$ cat config.mk
export PLATFORM = asap7
export DESIGN_NAME = sfx_scheduler
export DESIGN_NICKNAME = d
export VERILOG_FILES = /design/src/rtl/sfx_scheduler.sv
export SDC_FILE = /design/constraint.sdc
export NUM_CORES = 1
export LEC_CHECK = 0
export BUFFER_PORTS_ARGS = -buffer_cell BUFx3_ASAP7_75t_R
export CAP_MARGIN = 25
export CORE_MARGIN = 0.75
export CORE_UTILIZATION = 34
export CORNER = BC
export CTS_BUF_LIST = BUFx4_ASAP7_75t_R BUFx8_ASAP7_75t_R
export CTS_CLUSTER_DIAMETER = 8
export CTS_CLUSTER_SIZE = 8
export DETAILED_ROUTE_END_ITERATION = 7
export SETUP_SLACK_MARGIN = 2.0
export SYNTH_ARGS = -nofsm -noshare
export SYNTH_HDL_FRONTEND = slang
export SYNTH_SLANG_ARGS = --single-unit
$ cat constraint.sdc
# times in ps, capacitances in fF
create_clock -name clk -period 413 [get_ports clk]
set_clock_uncertainty 10 [all_clocks]
set_input_delay 0 -clock clk [delete_from_list [all_inputs] [get_ports clk]]
set_output_delay 0 -clock clk [all_outputs]
set_load 0.5 [all_outputs]
$ cat src/rtl/sfx_scheduler.sv
// ----------------------------------------------------------------------------
// sfx_scheduler
//
// Shares the single Voice tone path between four sound-effect requesters
// (step, hit, win, lose). A fixed-priority arbiter with preemption picks the
// effect to play, and the effect is replayed as a note/duration sequence from
// a small internal ROM. Note time is paced by the one-cycle 'tick' enable.
//
// Parameters
//   NOTE_W      width of note_code (0 = rest, 1..15 = Voice pitch index)
//   DUR_W       width of the per-note duration field, in ticks
//
// Ports
//   clk         in   1       system clock
//   rst         in   1       synchronous, active-low reset
//   tick        in   1       one-cycle note-time enable
//   req         in   4       request pulses: [0] step [1] hit [2] win [3] lose
//   abort       in   1       stop the current effect immediately
//   busy        out  1       effect in progress
//   active_id   out  2       index of the playing effect (valid while busy)
//   note_valid  out  1       note_code is claiming the Voice path
//   note_code   out  NOTE_W  pitch index of the current note
//   done        out  1       one-cycle pulse on natural completion
// ----------------------------------------------------------------------------
module sfx_scheduler #(
    parameter int NOTE_W = 5,
    parameter int DUR_W  = 3
) (
    input  logic              clk,
    input  logic              rst,
    input  logic              tick,
    input  logic [3:0]        req,
    input  logic              abort,
    output logic              busy,
    output logic [1:0]        active_id,
    output logic              note_valid,
    output logic [NOTE_W-1:0] note_code,
    output logic              done
);

    typedef enum logic {
        IDLE = 1'b0,
        PLAY = 1'b1
    } state_t;

    localparam logic [1:0] ID_STEP = 2'd0;
    localparam logic [1:0] ID_HIT  = 2'd1;
    localparam logic [1:0] ID_WIN  = 2'd2;
    localparam logic [1:0] ID_LOSE = 2'd3;

    state_t            state;
    logic [1:0]        idx;
    logic [DUR_W-1:0]  dur;

    logic              req_any;
    logic [1:0]        winner;
    logic              accept;
    logic              last_note;
    logic              dur_expiring;

    // Index of the final note of each effect.
    function automatic logic [1:0] last_idx(input logic [1:0] id);
        logic [1:0] r;
        case (id)
            ID_STEP: r = 2'd0;
            ID_HIT:  r = 2'd2;
            ID_WIN:  r = 2'd3;
            default: r = 2'd3;
        endcase
        return r;
    endfunction

    // Note ROM, addressed by {effect, note index}.
    function automatic logic [NOTE_W-1:0] rom_note(input logic [1:0] id,
                                                   input logic [1:0] i);
        logic [NOTE_W-1:0] r;
        case ({id, i})
            {ID_STEP, 2'd0}: r = NOTE_W'(3);
            {ID_HIT,  2'd0}: r = NOTE_W'(12);
            {ID_HIT,  2'd1}: r = NOTE_W'(8);
            {ID_HIT,  2'd2}: r = NOTE_W'(4);
            {ID_WIN,  2'd0}: r = NOTE_W'(1);
            {ID_WIN,  2'd1}: r = NOTE_W'(3);
            {ID_WIN,  2'd2}: r = NOTE_W'(5);
            {ID_WIN,  2'd3}: r = NOTE_W'(8);
            {ID_LOSE, 2'd0}: r = NOTE_W'(8);
            {ID_LOSE, 2'd1}: r = NOTE_W'(6);
            {ID_LOSE, 2'd2}: r = NOTE_W'(4);
            {ID_LOSE, 2'd3}: r = NOTE_W'(1);
            default:         r = '0;
        endcase
        return r;
    endfunction

    // Duration ROM, same addressing. Zero is never stored, so an unused
    // address returning 1 keeps the counter well defined.
    function automatic logic [DUR_W-1:0] rom_dur(input logic [1:0] id,
                                                 input logic [1:0] i);
        logic [DUR_W-1:0] r;
        case ({id, i})
            {ID_STEP, 2'd0}: r = DUR_W'(1);
            {ID_HIT,  2'd0}: r = DUR_W'(1);
            {ID_HIT,  2'd1}: r = DUR_W'(1);
            {ID_HIT,  2'd2}: r = DUR_W'(2);
            {ID_WIN,  2'd0}: r = DUR_W'(2);
            {ID_WIN,  2'd1}: r = DUR_W'(2);
            {ID_WIN,  2'd2}: r = DUR_W'(2);
            {ID_WIN,  2'd3}: r = DUR_W'(4);
            {ID_LOSE, 2'd0}: r = DUR_W'(2);
            {ID_LOSE, 2'd1}: r = DUR_W'(2);
            {ID_LOSE, 2'd2}: r = DUR_W'(2);
            {ID_LOSE, 2'd3}: r = DUR_W'(6);
            default:         r = DUR_W'(1);
        endcase
        return r;
    endfunction

    // Fixed priority: the higher request index wins.
    always_comb begin
        req_any = |req;
        winner  = ID_STEP;
        if (req[3])
            winner = ID_LOSE;
        else if (req[2])
            winner = ID_WIN;
        else if (req[1])
            winner = ID_HIT;
    end

    // A request starts an effect from IDLE, or preempts only a strictly
    // lower-priority effect; equal or lower priority requests are dropped.
    always_comb begin
        accept       = req_any && ((state == IDLE) || (winner > active_id));
        last_note    = (idx == last_idx(active_id));
        dur_expiring = (dur == DUR_W'(1));
    end

    // Sequencer. Precedence per edge: reset, abort, accepted request, tick.
    always_ff @(posedge clk) begin
        if (!rst) begin
            state      <= IDLE;
            busy       <= 1'b0;
            active_id  <= 2'd0;
            note_valid <= 1'b0;
            note_code  <= '0;
            done       <= 1'b0;
            idx        <= 2'd0;
            dur        <= '0;
        end else begin
            done <= 1'b0;
            if (abort) begin
                state      <= IDLE;
                busy       <= 1'b0;
                active_id  <= 2'd0;
                note_valid <= 1'b0;
                note_code  <= '0;
                idx        <= 2'd0;
                dur        <= '0;
            end else if (accept) begin
                // The tick on this edge is deliberately ignored so the first
                // note lasts its full duration counted from the next tick.
                state      <= PLAY;
                busy       <= 1'b1;
                active_id  <= winner;
                note_valid <= 1'b1;
                note_code  <= rom_note(winner, 2'd0);
                idx        <= 2'd0;
                dur        <= rom_dur(winner, 2'd0);
            end else if ((state == PLAY) && tick) begin
                if (!dur_expiring) begin
                    dur <= dur - DUR_W'(1);
                end else if (!last_note) begin
                    idx       <= idx + 2'd1;
                    note_code <= rom_note(active_id, idx + 2'd1);
                    dur       <= rom_dur(active_id, idx + 2'd1);
                end else begin
                    state      <= IDLE;
                    busy       <= 1'b0;
                    active_id  <= 2'd0;
                    note_valid <= 1'b0;
                    note_code  <= '0;
                    idx        <= 2'd0;
                    dur        <= '0;
                    done       <= 1'b1;
                end
            end
        end
    end

endmodule

# Yosys cells after proc, flatten, opt, wreduce, memory -nomap -nowiden

Memories as Yosys holds them, arrays and structs flattened.
Cells that the tools add are included.

Register bits after elaboration: 14
Bits in read-only memories: 112
Input bits: 8
Output and inout port bits: 10
Memories: 2

Memories:

| name             | depth | bits a word | read ports | clocked after Yosys merged registers in | wr ports | line | text |
|---|---|---|---|---|---|---|---|
| (name not given) | 16    | 4           | 1          | 0                                       | 0        | 77   | `case ({id, i})` |
| (name not given) | 16    | 3           | 1          | 0                                       | 0        | 100  | `case ({id, i})` |

Add/subtract/negate cells: 2
Order comparisons: 1
Eq/ne operators: 6
Muxes and demuxes: 24
Bitwise operators: 4
Reductions and logical operators: 17

Operator list:

| cell                                                               | number |
|---|---|
| 5-bit 2-to-1 mux                                                   | 4 |
| 5-bit one-hot mux with 4 select lines                              | 1 |
| 2-bit 2-to-1 mux                                                   | 7 |
| 3-bit 2-to-1 mux                                                   | 4 |
| 1-bit 2-to-1 mux                                                   | 6 |
| 3-bit one-hot mux with 2 select lines                              | 1 |
| 2-bit nonzero test                                                 | 3 |
| 2-bit OR reduction                                                 | 3 |
| 5-bit OR reduction                                                 | 1 |
| 2-bit by 1-bit == test with 1-bit output, second input constant    | 2 |
| 2-bit == test, second input constant                               | 2 |
| 2-bit zero test                                                    | 2 |
| 1-bit NOT                                                          | 4 |
| 2-bit one-hot mux with 2 select lines                              | 1 |
| 2-bit AND reduction                                                | 2 |
| 4-bit OR reduction                                                 | 1 |
| 3-bit by 1-bit == test with 1-bit output, second input constant    | 1 |
| 3-bit AND reduction                                                | 1 |
| 3-bit OR reduction                                                 | 1 |
| 3-bit by 1-bit subtractor with 3-bit output, second input constant | 1 |
| 2-bit by 1-bit adder with 2-bit output, second input constant      | 1 |
| 2-bit == test                                                      | 1 |
| 2-bit greater-than comparator                                      | 1 |
| 1-bit logical AND                                                  | 2 |
| 1-bit logical OR                                                   | 1 |

# Logic depth before layout (Yosys ltp)

Gate-level depths: netlist of the first run.

Depth in word-level cells: 8
Mapped depth: 6
Depth with buffers taken out: 5

# Worst setup path before layout of the first run

OpenSTA, ideal clock, no wires.

Path type: reg-to-reg
Start point: reg dur[1]
End point: reg note_code[1]
Arrival time: 163.4 ps
Required time: 396.0 ps
Path slack: 232.6 ps
Stages on the path, launching flop included: 7
Buffers on the path: 1
Cells stage by stage: DFFHQNx1 > INVx1 > OR5x1 > BUFx3 > AO221x1 > OA211x2 > OA21x2

Word-level cells in the longest chain between the ends: 3

RTL lines:

| element                                  | line | text |
|---|---|---|
| from (decl)                              | 53   | `logic [DUR_W-1:0] dur;` |
| from (signal assigned)                   | 168  | `dur <= rom_dur(winner, 2'd0);` |
| from (signal assigned)                   | 171  | `dur <= dur - DUR_W'(1);` |
| from (signal assigned)                   | 175  | `dur <= rom_dur(active_id, idx + 2'd1);` |
| 3-bit by 1-bit == test with 1-bit output | 135  | `dur_expiring = (dur == DUR_W'(1));` |
| 2-bit nonzero test (no line)             | -    |  |
| 2-bit AND reduction (no line)            | -    |  |
| to (signal assigned)                     | 166  | `note_code <= rom_note(winner, 2'd0);` |
| to (signal assigned)                     | 174  | `note_code <= rom_note(active_id, idx + 2'd1);` |
| to (decl)                                | 37   | `output logic [NOTE_W-1:0] note_code,` |

No other way between the ends.
A chain may end at the register's enable or synchronous reset.

# Worst setup path in the final report of the first run

Start point: reg active_id[1]
End point: reg note_code[2]

Word-level cells in the longest chain between the ends: 7

RTL lines:

| element                                                                     | line | text |
|---|---|---|
| from (decl)                                                                 | 35   | `output logic [1:0] active_id,` |
| from (signal assigned)                                                      | 164  | `active_id <= winner;` |
| 2-bit by 1-bit == test with 1-bit output or 2-bit zero test (tied branches) | 64   | `case (id)` |
| 2-bit one-hot mux with 2 select lines                                       | 64   |  |
| 2-bit == test                                                               | 134  | `last_note = (idx == last_idx(active_id));` |
| 5-bit 2-to-1 mux                                                            | 172  | `end else if (!last_note) begin` |
| 5-bit 2-to-1 mux                                                            | 170  | `if (!dur_expiring) begin` |
| 5-bit 2-to-1 mux                                                            | 169  | `end else if ((state == PLAY) && tick) begin` |
| 5-bit 2-to-1 mux                                                            | 159  | `end else if (accept) begin` |

Several ways; a longest one is shown, not always the timed one. The select of a mux whose other input is x is not followed.

==> results.ini, run 1 <==
[status]
outcome = finished, final reports clean

[place]
place.port_buffers = 16
place_hpwl_um = 199
globalplace.congestion = 0.493
place_area_um2 = 15.6

[grt]
number_of_global_route_vias_before_repair = 1113
global_route_overflow = 0
wire_length_of_the_first_global_routing_pass_um = 457
grt_util_all_layers = 0.0599
grt_start_max_net_pins = 12

[critical_path]
required_time_of_the_critical_path_ps = 433
critical-path-slowest-cell = DFFHQNx1_ASAP7_75t_R
max_stage_delay_ps = 61
crit_top_cell = BUFx2_ASAP7_75t_R
critical_path_peak_fanout = 11
cp-end-kind = flip-flop
worst-setup-path-type = reg2reg
critical_path.cell_chain = AO21x1, AO221x1, AND4x1, BUFx2, INVx1, BUFx2, AOI221x1, BUFx2
crit_arrival_ps = 230
critical_path.startpoint_type = flip-flop

[final_layout]
final_cell_area_um2 = 17.6
final_layout_size_suffix_gt1_frac = 0.454
filler_cell_count = 196
flow.area_growth_from_synthesis_pct = 30.2
nets = 161
num_antenna_cells = 0

[clocking]
ctsHtreeMaxLevel = 1
cts_buffers = 3
root_buffer = BUFx4_ASAP7_75t_R
clk_latency_ps = 37
cts.reportedPaths.clkPinSlew_ps = 14
cts_tree = built
cts_repair_resize_count = 0
cts.path.max_buffers = 2
cts_sinks = 13

[floorplanning]
core-area_um2 = 38.9
number_of_ports_placed_on_the_die_boundary = 18
dieHeight_um = 7.81
fp.dieArea_um2 = 61.0
chipWidth_um = 7.81
rows = 23
initial_core_util = 0.348

[yosys]
post_synth_num_cell_types = 29
synthesis.nets = 125
number_of_storage_elements_in_the_synthesis_netlist = 13
sequential_to_total_area_share_from_yosys_stat = 0.280
postSynthAreaPerCell_um2 = 0.116
number_of_warnings_printed_during_yosys_synthesis = 1
syn_inst = 117
yosysTopAreaCell = DFFHQNx1_ASAP7_75t_R
synthArstFlopShare = 0
post_synth_instance_area_um2 = 13.5
synth_top_cells_by_count = INVx1_ASAP7_75t_R (18), DFFHQNx1_ASAP7_75t_R (13), AND2x2_ASAP7_75t_R (9)
synthFlopType = DFFHQNx1_ASAP7_75t_R
synth_top_area_share = 0.280
post_synth_main_area_contributors = DFFHQNx1_ASAP7_75t_R (28%), AND2x2_ASAP7_75t_R (5.8%), INVx1_ASAP7_75t_R (5.8%), OA21x2_ASAP7_75t_R (5.3%), AND3x1_ASAP7_75t_R (4.5%)
yosysMostFrequentCell = INVx1_ASAP7_75t_R

[sta]
tns_ps = 0
max_freq_mhz = 4760
final.period_utilization = 0.508
hold_ws_ps = 1.17
final_max_slew_viol_count = 0
timing_hold_violations_final = 0
rsz0062_at_grt = false
relSlewSlack = 0.816
setup_violations = 0
post-route-min-period_ps = 210
worst-slew-pin-transition_ps = 58.9

[routing]
wl_m3_um = 133
postRouteAntennaNets = 0
drt_wl_total_um = 267
number_of_remaining_drc_errors = 0
wl_m4_um = 22
post_drt_via_cell_ratio = 5.87
drt_pass1_iterations = 2
route.detailed.wl_per_inst_um = 1.35
detail_route.wirelength.m2_um = 101
drt_iter0_markers = 25
via_count_of_the_routed_design = 1163

[flow_run]
max_cap_violations = 0

[pwr]
power_density_nw_per_um2 = 6620
worst_ir_drop_vdd_uv = 2010
power_leakage_nw = 10.6

[hold_path]
holdCritPathClass = in2reg

==> worst paths after layout <==
kind | start | end | slack (ps) | cells past startpoint
max reg2reg | active_id[1]$_SDFFE_PP0P_ | note_code[2]$_SDFFE_PP0P_ | 203 | 8
min reg2reg | note_code[3]$_SDFFE_PP0P_ | note_code[3]$_SDFFE_PP0P_ | 43 | 2
min | abort | done$_SDFF_PP0_ | 1 | 5
max | active_id[1]$_SDFFE_PP0P_ | note_code[2]$_SDFFE_PP0P_ | 203 | 8
==> metal layers <==
layer | share of wire | GRT usage | vias up
M1 | - | - | 475
M2 | 0.38 | 0.130 | 609
M3 | 0.50 | 0.122 | 65
M4 | 0.082 | 0.0175 | 14
M5 | 0.037 | 0.0214 | 0
M6 | 0 | 0 | 0
M7 | 0 | 0 | -
==> cell usage in the layout (no fill, tap or decap) <==
cell	count
OA21x2_ASAP7_75t_R	7
AND3x1_ASAP7_75t_R	7
AOI21x1_ASAP7_75t_R	2
NOR2x1_ASAP7_75t_R	7
OAI21x1_ASAP7_75t_R	3
BUFx4_ASAP7_75t_R	4
NAND2x1_ASAP7_75t_R	6
AND4x1_ASAP7_75t_R	2
DFFHQNx1_ASAP7_75t_R	13
OA31x2_ASAP7_75t_R	1
AO32x1_ASAP7_75t_R	3
OA211x2_ASAP7_75t_R	5
AOI22x1_ASAP7_75t_R	1
AND2x2_ASAP7_75t_R	9
AOI211x1_ASAP7_75t_R	1
OR3x2_ASAP7_75t_R	1
XNOR2x2_ASAP7_75t_R	1
OR3x1_ASAP7_75t_R	6
AOI221x1_ASAP7_75t_R	2
AO21x1_ASAP7_75t_R	6
INVx1_ASAP7_75t_R	18
OR5x1_ASAP7_75t_R	2
OR2x2_ASAP7_75t_R	2
TIELOx1_ASAP7_75t_R	1
AO221x1_ASAP7_75t_R	3
XOR2x2_ASAP7_75t_R	1
BUFx3_ASAP7_75t_R	16
BUFx2_ASAP7_75t_R	22
==> repair_timing <==
item                                   in CTS  in global routing
hold buffers                               22                  0
setup buffers                               0                  0
endpoints found under the hold margin      11                  0
==> power breakdown <==
| group | internal, mW | switching, mW | total, mW |
|---|---|---|---|
| clock network | 0.0231 | 0.0165 | 0.0396 |
| registers | 0.0493 | 0.00251 | 0.0518 |
| logic | 0.0143 | 0.0109 | 0.0252 |
==> cell families (layout without fill, tap and decap cells) <==
kind of cell	count (synthesis)	after routing	share of synthesized area
compound gates	34	34	0.306
other cells	1	1	0.00323
simple gates	42	42	0.279
buf+inv	25	60	0.108
flops	13	13	0.280
xor+xnor	2	2	0.0237
==> critical path, delay by kind of cell (launching register included) <==
family,cells,cell delay (ps)
and+or+nand+nor,1,24
AOI/OAI and AO/OA,3,61
buffers and inverters,4,45
DFF,1,61
==> registers in the layout, indices dropped and copies added, names as in the netlist <==
register   flops
dur            3
active_id      2
state          1
idx            2
note_code      4
done           1
==> metrics by stage <==
stage               utilization  total power, mW  std cells  setup WS [ps]
floorplan                     -           0.0685        117            233
global placement          0.401           0.0737        172            211
detailed placement        0.401           0.0737        172            208
CTS                       0.453            0.117        198            205
global route              0.453            0.120        198            198
finish                    0.453            0.117        198            203
==> layout make-up <==
class | instances | area (um2) | share of cell area
clock buffers | 4 | 0.408 | 0.0232
inverters | 18 | 0.787 | 0.0447
multi-input cells | 78 | 8.24 | 0.468
flip-flops and latches | 13 | 3.79 | 0.215
well taps | 46 | 1.34 | 0.0762
tie cells | 1 | 0.0437 | 0.00248
repair buffers | 38 | 3.00 | 0.171
Power figures use the tool's default switching activity.
==> inputs of run 2 (changes only) <==
--- a/config.mk
+++ b/config.mk
@@ -5,6 +5,7 @@
 export SDC_FILE = /design/constraint.sdc
 export NUM_CORES = 1
 export LEC_CHECK = 0
+export ABC_AREA = 1
 export BUFFER_PORTS_ARGS = -buffer_cell BUFx3_ASAP7_75t_R
 export CAP_MARGIN = 25
 export CORE_MARGIN = 0.75
==> constraint.sdc (replaced) <==
# times in ps, capacitances in fF
create_clock -name clk -period 210 [get_ports clk]
set_clock_uncertainty 10 [all_clocks]
set_input_delay 0 -clock clk [delete_from_list [all_inputs] [get_ports clk]]
set_output_delay 0 -clock clk [all_outputs]
set_load 0.5 [all_outputs]
==> run 2 against run 1 <==
Effect of this change: combinational power rose to 2.6 times the previous value; count of clock-buffer cells in the layout did not move; largest power group unchanged; core utilization fell by 1.6 points; critical endpoint is now dur[1]$_SDFFE_PP0P_; hold slack improved by 2.1 ps.
==> results.ini, run 2 <==
[yosys]
post_synth_num_cell_types = 31
post_synth_main_area_contributors = DFFHQNx1_ASAP7_75t_R (23%), AOI21x1_ASAP7_75t_R (14%), NAND2x1_ASAP7_75t_R (9.2%), INVx1_ASAP7_75t_R (5.9%), NOR2x1_ASAP7_75t_R (5.9%)
yosysTopAreaCell = DFFHQNx1_ASAP7_75t_R
postSynthAreaPerCell_um2 = 0.116
number_of_warnings_printed_during_yosys_synthesis = 1
post_synth_instance_area_um2 = 16.2
synthFlopType = DFFHQNx1_ASAP7_75t_R
synth_top_area_share = 0.234
synth_top_cells_by_count = INVx1_ASAP7_75t_R (22), AOI21x1_ASAP7_75t_R (19), NAND2x1_ASAP7_75t_R (17), DFFHQNx1_ASAP7_75t_R (13), NOR2x1_ASAP7_75t_R (11)
synthArstFlopShare = 0
sequential_to_total_area_share_from_yosys_stat = 0.234
number_of_storage_elements_in_the_synthesis_netlist = 13
syn_inst = 140
yosysMostFrequentCell = INVx1_ASAP7_75t_R
synthesis.nets = 148

[floorplanning]
initial_core_util = 0.350
core-area_um2 = 46.3
chipWidth_um = 8.40
rows = 25
number_of_ports_placed_on_the_die_boundary = 18
fp.dieArea_um2 = 70.5
dieHeight_um = 8.40

[critical_path]
worst-setup-path-type = reg2reg
setup.worst_path.end = dur[1]$_SDFFE_PP0P_
setup_slack_of_the_most_critical_reg_to_reg_path_ps = 8
required_time_of_the_critical_path_ps = 230
crit_arrival_ps = 222
r2r_end = dur[1]$_SDFFE_PP0P_
critical_path.startpoint_type = flip-flop
cp-end-kind = flip-flop
r2r_start = active_id[1]$_SDFFE_PP0P_
critical_path_peak_fanout = 9
crit_start = active_id[1]$_SDFFE_PP0P_
ff2ff_path_depth = 8

[clocking]
cts_sinks = 13
cts.reportedPaths.clkPinSlew_ps = 13
root_buffer = BUFx4_ASAP7_75t_R
clk_latency_ps = 37
cts_repair_resize_count = 0
ctsHtreeMaxLevel = 1
cts_buffers = 3
cts_tree = built
cts.path.max_buffers = 2
cts_setup_buffers = 0

[routing]
via_count_of_the_routed_design = 1155
topRoutingLayerUsed = M5
wl_m3_um = 140
drt_wl_total_um = 283
drt_pass1_iterations = 2
number_of_remaining_drc_errors = 0
wl_m4_um = 21
route.detailed.wl_per_inst_um = 1.27
detail_route.wirelength.m2_um = 112
postRouteAntennaNets = 0
post_drt_via_cell_ratio = 5.18
drt_iter0_markers = 38

[final_layout]
flow.area_growth_from_synthesis_pct = 25.0
multi_input_comb_area_um2 = 10.2
final_util = 0.437
final_layout_size_suffix_gt1_frac = 0.370
largest_register_ffs = 4
layout_top_registers = note_code x4, dur x3
final_cell_mix = INVx1_ASAP7_75t_R (22), BUFx3_ASAP7_75t_R (22), AOI21x1_ASAP7_75t_R (19), NAND2x1_ASAP7_75t_R (17)
finish.cell_count_without_fillers = 223
regMostFlops = note_code
final_cell_area_um2 = 20.2
nets = 182
sequential_cell_area_um2 = 3.79
num_antenna_cells = 0
filler_cell_count = 250

[sta]
worst_slack_ps = 8.40
tns_ps = 0
rsz0062_at_grt = false
worst-slew-pin-transition_ps = 64.3
final.period_utilization = 0.960
hold_ws_ps = 3.31
timing_hold_violations_final = 0
relSlewSlack = 0.799
max_freq_mhz = 4960
final_max_slew_viol_count = 0
setup_violations = 0
post-route-min-period_ps = 202

[place]
globalplace.congestion = 0.511
dpl.cell_count = 206
place.port_buffers = 16
pre_cts_slack_ps = 5.83
place_hpwl_um = 232
place_area_um2 = 18.9

[pwr]
power_density_nw_per_um2 = 12000
fin_total_pwr_uw = 244
power_leakage_nw = 12.3
worst_ir_drop_vdd_uv = 2250

[hold_path]
hold_depth = 6
holdCritPathClass = in2reg
timing.hold.worst.start = tick

[grt]
grt_util_all_layers = 0.0584
global_route_overflow = 0
number_of_global_route_vias_before_repair = 1131
grt_start_max_net_pins = 10
wire_length_of_the_first_global_routing_pass_um = 494

[flow_run]
max_cap_violations = 0

[status]
outcome = finished, final reports clean

-- run 2: cell count changes after synthesis, sizes merged, moves of 3 or more --
cell | before | now
AO21 | 6 | 3
OR3 | 7 | 3
NOR3 | 0 | 3
OAI21 | 3 | 7
AND2 | 9 | 3
OA21 | 7 | 2
AO221 | 3 | 0
NOR2 | 7 | 16
NAND2 | 6 | 19
AOI21 | 2 | 19
INV | 18 | 28
OA211 | 5 | 0
AO32 | 3 | 0
-- run 2: critical path, stage by stage, from the launching register on --
cell and delay (ps):
DFFHQNx1_ASAP7_75t_R 63, INVx11_ASAP7_75t_R 11, OAI21x1_ASAP7_75t_R 18, OAI21x1_ASAP7_75t_R 27, NAND2x1_ASAP7_75t_R 17, OAI21x1_ASAP7_75t_R 8
BUFx2_ASAP7_75t_R 15, AOI21x1_ASAP7_75t_R 8, BUFx2_ASAP7_75t_R 13
-- run 2: how the worst min path moves through the flow --
stage                                           end  slack (ps)
after floorplan           note_code[2]$_SDFFE_PP0P_           3
after global placement    note_code[2]$_SDFFE_PP0P_          19
after detailed placement  note_code[2]$_SDFFE_PP0P_          19
after CTS                       dur[0]$_SDFFE_PP0P_           3
after global routing            dur[0]$_SDFFE_PP0P_           5
final                           dur[0]$_SDFFE_PP0P_           3
-- run 2: what timing repair did --
action                                 CTS  global route
endpoints found under the hold margin   13             0
hold buffers                            13             0
setup endpoints to repair                0             0
-- run 2: logic make-up after synthesis --
| kind of cell | Yosys count | synth area share |
|---|---|---|
| other | 1 | 0.00270 |
| AOI/OAI and AO/OA | 33 | 0.239 |
| buffers and inverters | 34 | 0.135 |
| DFF | 13 | 0.234 |
| and+or+nand+nor | 56 | 0.359 |
| xor gates and xnor gates | 3 | 0.0297 |
-- run 2: power breakdown --
group / internal, mW / switching, mW / leakage, nW
logic: 0.0291 / 0.0367 / 9.88
registers: 0.0970 / 0.00343 / 2.12
clock network: 0.0453 / 0.0321 / 0.304
total: 0.171 / 0.0722 / 12.3
-- run 2: layout make-up --
cell class / count / share of cell area
Tie cell: 1 / 0.00216
Clock buffer: 4 / 0.0202
Timing Repair Buffer: 35 / 0.142
Multi-Input combinational cell: 92 / 0.502
Sequential cell: 13 / 0.187
Tap cell: 50 / 0.0720
Inverter: 28 / 0.0742
-- run 2: layer usage --
metal  vias up  global-route usage
M4          14              0.0229
M3          48               0.114
M5           0              0.0253
M1         507                   -
M2         586               0.123
M6           0                   0
M7           -                   0
